<file path="src/rtl/neuron_act_seq.sv">
// Single neuron: bias + sum of N_IN signed x*w products, then ReLU with positive saturation.
// Latency: start in cycle 0, pairs in cycles 1..N_IN, ACT in N_IN+1, out_valid from N_IN+2 (+1 per idle ACCUM cycle).
// Backpressure: in_ready only while accumulating; result held in HOLD until out_ready, start ignored while busy.
module neuron_act_seq #(
    parameter int N_IN   = 4,
    parameter int DATA_W = 8
) (
    input  logic                     clk,
    input  logic                     rst_n,
    input  logic                     start,
    input  logic signed [DATA_W-1:0] bias,
    input  logic                     in_valid,
    input  logic signed [DATA_W-1:0] in_x,
    input  logic signed [DATA_W-1:0] in_w,
    output logic                     in_ready,
    output logic                     out_valid,
    input  logic                     out_ready,
    output logic signed [DATA_W-1:0] out_data,
    output logic                     act_sel,
    output logic                     busy
);

    localparam int ACC_W = 2*DATA_W + $clog2(N_IN) + 1;
    localparam int CNT_W = $clog2(N_IN) + 1;
    localparam int PRD_W = 2*DATA_W;
    localparam logic [CNT_W-1:0] CNT_LAST = CNT_W'(N_IN - 1);
    // Largest positive value representable in the output width, widened to the accumulator.
    localparam logic signed [ACC_W-1:0] SAT_MAX =
        {{(ACC_W-DATA_W+1){1'b0}}, {(DATA_W-1){1'b1}}};

    typedef enum logic [1:0] {
        IDLE  = 2'd0,
        ACCUM = 2'd1,
        ACT   = 2'd2,
        HOLD  = 2'd3
    } state_t;

    state_t state, state_nxt;

    logic signed [ACC_W-1:0]  acc;
    logic        [CNT_W-1:0]  cnt;
    logic                     xfer;
    logic                     load;
    logic                     do_act;
    logic signed [PRD_W-1:0]  x_ext, w_ext, prod;
    logic signed [ACC_W-1:0]  prod_ext, bias_ext;
    logic signed [DATA_W-1:0] act_val;

    // Full-precision product, operands widened first so the multiply is done at 2*DATA_W.
    assign x_ext    = {{DATA_W{in_x[DATA_W-1]}}, in_x};
    assign w_ext    = {{DATA_W{in_w[DATA_W-1]}}, in_w};
    assign prod     = x_ext * w_ext;
    assign prod_ext = {{(ACC_W-PRD_W){prod[PRD_W-1]}}, prod};
    assign bias_ext = {{(ACC_W-DATA_W){bias[DATA_W-1]}}, bias};
    assign xfer     = in_valid && in_ready;

    // State register.
    always_ff @(posedge clk) begin
        if (!rst_n) begin
            state <= IDLE;
        end else begin
            state <= state_nxt;
        end
    end

    // Next-state logic; start only matters in IDLE, so it is never queued.
    always_comb begin
        state_nxt = state;
        case (state)
            IDLE:    if (start) state_nxt = ACCUM;
            ACCUM:   if (xfer && (cnt == CNT_LAST)) state_nxt = ACT;
            ACT:     state_nxt = HOLD;
            HOLD:    if (out_ready) state_nxt = IDLE;
            default: state_nxt = IDLE;
        endcase
    end

    // Handshake outputs and datapath strobes decoded from the current state.
    always_comb begin
        in_ready  = 1'b0;
        out_valid = 1'b0;
        busy      = 1'b1;
        load      = 1'b0;
        do_act    = 1'b0;
        case (state)
            IDLE: begin
                busy = 1'b0;
                load = start;
            end
            ACCUM:   in_ready  = 1'b1;
            ACT:     do_act    = 1'b1;
            HOLD:    out_valid = 1'b1;
            default: busy      = 1'b0;
        endcase
    end

    // ReLU with clamp: negative -> 0, above the output range -> SAT_MAX.
    always_comb begin
        act_val = acc[DATA_W-1:0];
        if (acc[ACC_W-1]) begin
            act_val = '0;
        end else if (acc > SAT_MAX) begin
            act_val = SAT_MAX[DATA_W-1:0];
        end
    end

    // Accumulator, pair counter and result registers; results persist until the next ACT.
    always_ff @(posedge clk) begin
        if (!rst_n) begin
            acc      <= '0;
            cnt      <= '0;
            out_data <= '0;
            act_sel  <= 1'b0;
        end else begin
            if (load) begin
                acc <= bias_ext;
                cnt <= '0;
            end else if (xfer) begin
                acc <= acc + prod_ext;
                cnt <= cnt + CNT_W'(1);
            end
            if (do_act) begin
                act_sel  <= acc[ACC_W-1];
                out_data <= act_val;
            end
        end
    end

endmodule

</file>
<file path="config.mk">
export PLATFORM = ihp-sg13g2
export DESIGN_NAME = neuron_act_seq
export DESIGN_NICKNAME = d
export VERILOG_FILES = /design/src/rtl/neuron_act_seq.sv
export SDC_FILE = /design/constraint.sdc
export NUM_CORES = 1
export LEC_CHECK = 0
export BUFFER_PORTS_ARGS = -buffer_cell sg13g2_buf_1
export CAP_MARGIN = 0
export CORE_MARGIN = 20
export CORE_UTILIZATION = 45
export CTS_CLUSTER_DIAMETER = 100
export DETAILED_ROUTE_END_ITERATION = 6
export PLACE_DENSITY = 0.72
export RECOVER_POWER = 100
export SYNTH_ARGS = -nofsm -noshare
export SYNTH_HDL_FRONTEND = slang
export SYNTH_SLANG_ARGS = --single-unit
</file>
<file path="constraint.sdc">
create_clock -name clk -period 5.7 [get_ports clk]
set_input_delay 0.57 -clock clk [delete_from_list [all_inputs] [get_ports clk]]
set_output_delay 0.57 -clock clk [all_outputs]
set_load 0.02 [all_outputs]
</file>
==> run_results.csv <==
group,metric,value,unit
worst_setup_path,reg2reg_depth,15,
synthesis,synth_area,0.0122,mm²
worst_setup_path,path_cells,"buf_1 > buf_1 > buf_1 > buf_1 > buf_1 > nand2_1 > xnor2_1 > xnor2_1 > o21ai_1 > a21oi_1 > o21ai_1 > a221oi_1 > o21ai_1 > a221oi_1 > nor4_1 > a221oi_1 > nor4_1 > or2_1 > mux2_1 > o21ai_1",
cells_and_area,n_fill_cell,1685,
power,vdd_drop_max,5.94,mV
worst_setup_path,critPathSlowestCell,"nor4_1",
synthesis,ys.flop_type,"dfrbpq_1",
synthesis,synth-simple-area-share,0.332,
synthesis,synth.most_common_cell,"o21ai_1",
worst_setup_path,critical_path_cell_count,20,
cts,insertion_delay,0.17,ns
cells_and_area,nets,1157,
floorplanning,io_pins,41,
power,power_leakage,0.890,µW
detailed_routing,wl_per_cell,21.6,µm
cts,cts-root-buf,"buf_8",
synthesis,synth_common_cells,"o21ai_1, nand2_1, xnor2_1",
timing,fin_crit,3.68,ns
detailed_routing,dr.first_iter.drc_count,443,
global_route,antenna_found_initial,0,
synthesis,synth_cells,1067,
worst_setup_path,cpPeakStageDelay,0.26,ns
synthesis,synth-seq-area-share,0.129,
worst_setup_path,crit_buf_inv,5,
cts,post_cts_resized,0,
detailed_routing,vias_per_cell,6.32,
flow_run,max_cap_violations,0,
synthesis,synth_compound_area_frac,0.233,
place,placedCellCount,1117,
cts,postCtsSetupBuffers,0,
worst_setup_path,critical_path_class,"in -> reg",
cells_and_area,area_growth,1.18,%
cts,cts_sinks,32,
synthesis,ys_seq_elements,32,
global_route,grt_util_all_layers,0.0774,
power,switching_share,0.449,
global_route,grt_pass1_wl,40.4,mm
floorplanning,dieArea,0.0418,mm²
cells_and_area,final_layout_size_suffix_gt1_frac,0.0124,
cts,ctsHoldBuffers,0,
place,gp_congestion,0.491,
detailed_routing,drc,0,
synthesis,synth_xor_area_frac,0.187,
cts,clock_path_buffers,2,
worst_setup_path,startpoint,"in_w[1]",
worst_setup_path,endpoint,"acc[18]$_SDFFE_PN0P_",
power,sequentialPowerShare,0.211,
power,power_density,147,mW/mm²
timing,tns,0,ns
floorplanning,std_cell_rows,42,
cts,cts_buffers,9,
synthesis,synth_comb_area_leader,"simple AND/OR/NAND/NOR gates",
worst_setup_path,end_kind,"register",
worst_setup_path,cp.arrival,3.72,ns
floorplanning,n_tap_cell,0,
power,p_int,997,µW
cells_and_area,finish.utilization,0.472,
synthesis,synth_top_cell_area_share,0.140,
global_route,grt_pass1_vias,6838,
worst_hold_path,hold_class,"reg -> reg",
floorplanning,dieHeight,204,µm
synthesis,synth.mux.area_fraction,0.0149,
power,power.clock.fraction,0.098,
detailed_routing,vias,7118,
worst_setup_path,path_common_cell,"buf_1",
worst_setup_path,crit_path_start_kind,"input port",
timing,tightest_slew,0.458,ns
worst_setup_path,rr_startpoint,"acc[6]$_SDFFE_PN0P_",
timing,max_slew_margin,0.817,
power,switchingPower,814,µW
timing,clock-skew-final,0.00317,ns
timing,rsz0062_at_grt,"false",
floorplanning,coreArea,0.0261,mm²
worst_setup_path,r2r-end,"acc[18]$_SDFFE_PN0P_",
worst_setup_path,crit_required,5.74,ns
cells_and_area,antenna_cells,0,
cells_and_area,multi_input_area,0.00931,mm²
global_route,grt_max_degree,9,
cts,clk_pin_slew_worst_paths,0.03,ns
floorplanning,initial_core_util,0.467,
place,port_buffers,39,
timing,setup_viol,0,
cts,h-tree-depth,3,
power,comb_power_share,0.691,
timing,fmax,0.272,GHz
floorplanning,die_w,204,µm
detailed_routing,ant_nets,0,
worst_setup_path,cp_max_fo,8,
timing,slew_viol_final,0,
timing,drv_fanout,0,
global_route,grt-ovfl-total,0,
synthesis,yosys_warnings,1,
cts,cts_tree,"done",
timing,hold_slack,0.305,ns
cells_and_area,register_area,0.00157,mm²
synthesis,yosys.area.top_type,"xnor2_1",
worst_setup_path,path_delay_family,"compound AO/OA/AOI/OAI gates",
worst_setup_path,rrSetupSlack,2.68,ns
synthesis,yosysUniqueCellTypes,37,
timing,final_hold_viol_count,0,
detailed_routing,first_pass_iters,4,
place,hpwl,20.3,mm
timing,fin_crit_sh,0.646,
synthesis,ys_top_cells_by_area,"xnor2_1, dfrbpq_1, o21ai_1, nand2_1, nor2_1",
synthesis,syn_area_per_cell,11.4,µm²
detailed_routing,detail_route.wirelength,24.4,mm
cells_and_area,fin_cells,1126,
status,outcome,"finished, final reports clean",
==> logic make-up after synthesis <==
kind of cell	count (synthesis)
multiplexers	10
flip-flops	32
AND/OR/NAND/NOR	463
XOR/XNOR	157
other	2
AO/OA/AOI/OAI	278
buffers and inverters	125
==> power groups by stage <==
stage	sequential (µW)	clock (µW)	combinational, µW
after floorplan	368	0	1070
after global placement	383	0	1220
after detailed placement	384	0	1240
after CTS	382	181	1250
after global routing	386	190	1400
final	381	178	1250
==> how the worst min path moves through the flow <==
stage	from	to	slack, ns	cells after the start
finish	out_data[3]$_SDFFE_PN0P_	out_data[3]$_SDFFE_PN0P_	0.31	2
global placement	out_data[1]$_SDFFE_PN0P_	out_data[1]$_SDFFE_PN0P_	0.29	2
floorplan	cnt[0]$_SDFFE_PP0P_	cnt[0]$_SDFFE_PP0P_	0.32	2
global route	out_data[3]$_SDFFE_PN0P_	out_data[3]$_SDFFE_PN0P_	0.32	2
CTS	out_data[6]$_SDFFE_PN0P_	out_data[6]$_SDFFE_PN0P_	0.30	2
detailed placement	out_data[6]$_SDFFE_PN0P_	out_data[6]$_SDFFE_PN0P_	0.30	2
==> routing by layer <==
layer / share of wire / GRT usage / wire length (µm) / vias to the layer above
Metal3: 0.41 / 0.114 / 9890 / 193
Metal1: - / - / - / 3771
Metal2: 0.55 / 0.204 / 13500 / 3152
Metal5: 0.00045 / 0 / 11 / -
Metal4: 0.040 / 0.00158 / 977 / 2
==> area by class of cell <==
class                   count  area share
clock buffers               9      0.0172
inverters                  35      0.0155
multi-input cells         908       0.756
flip-flops and latches     32       0.127
tie cells                  33      0.0195
repair buffers            109      0.0643
==> worst register-to-register path: stages, from the launching register on <==
cell      delay, ns
dfrbpq_1       0.22
inv_1          0.12
o21ai_1        0.24
xnor2_1        0.15
xnor2_1        0.12
xnor2_1        0.21
mux2_1         0.22
nor4_1         0.20
or3_1          0.21
a221oi_1       0.11
nor4_1         0.23
a221oi_1       0.17
nor4_1         0.26
or2_1          0.18
mux2_1         0.18
o21ai_1        0.08
==> per-stage QoR <==
stage	total power [µW]	instance area (µm²)	setup WS, ns
floorplan	1430	12400	2.61
global placement	1610	12100	2.01
detailed placement	1630	12100	1.95
finish	1810	12300	2.02
global route	1970	12300	1.63
CTS	1810	12300	2.12
==> flip-flops by register name, summed over array words and instances (netlist names) <==
register,cells
cnt,3
acc,19
state,2
out_data,7
act_sel,1
==> layout by cell type, fill, tap and decap left out <==
master	synthesis	layout
and3_1	12	12
or3_2	1	1
nor3_2	1	1
nand2_1	124	124
or3_1	5	5
or4_1	1	1
nor2_1	92	92
nand2_2	1	1
and2_1	25	25
mux2_1	10	10
tielo	1	1
nor3_1	37	37
nand2b_1	32	32
nor2b_1	16	16
a221oi_1	26	26
xnor2_1	117	117
nor4_1	9	11
inv_1	35	35
a22oi_1	29	29
dfrbpq_1	32	32
nor4_2	3	1
xor2_1	40	40
tiehi	1	32
o21ai_1	127	127
nand4_1	29	29
and4_1	4	4
nand3b_1	6	6
or2_1	26	26
a21o_1	30	30
buf_1	56	109
buf_8	6	9
a21oi_2	1	1
a21oi_1	65	65
nand3_1	39	39
(Power assumes the default switching activity.)
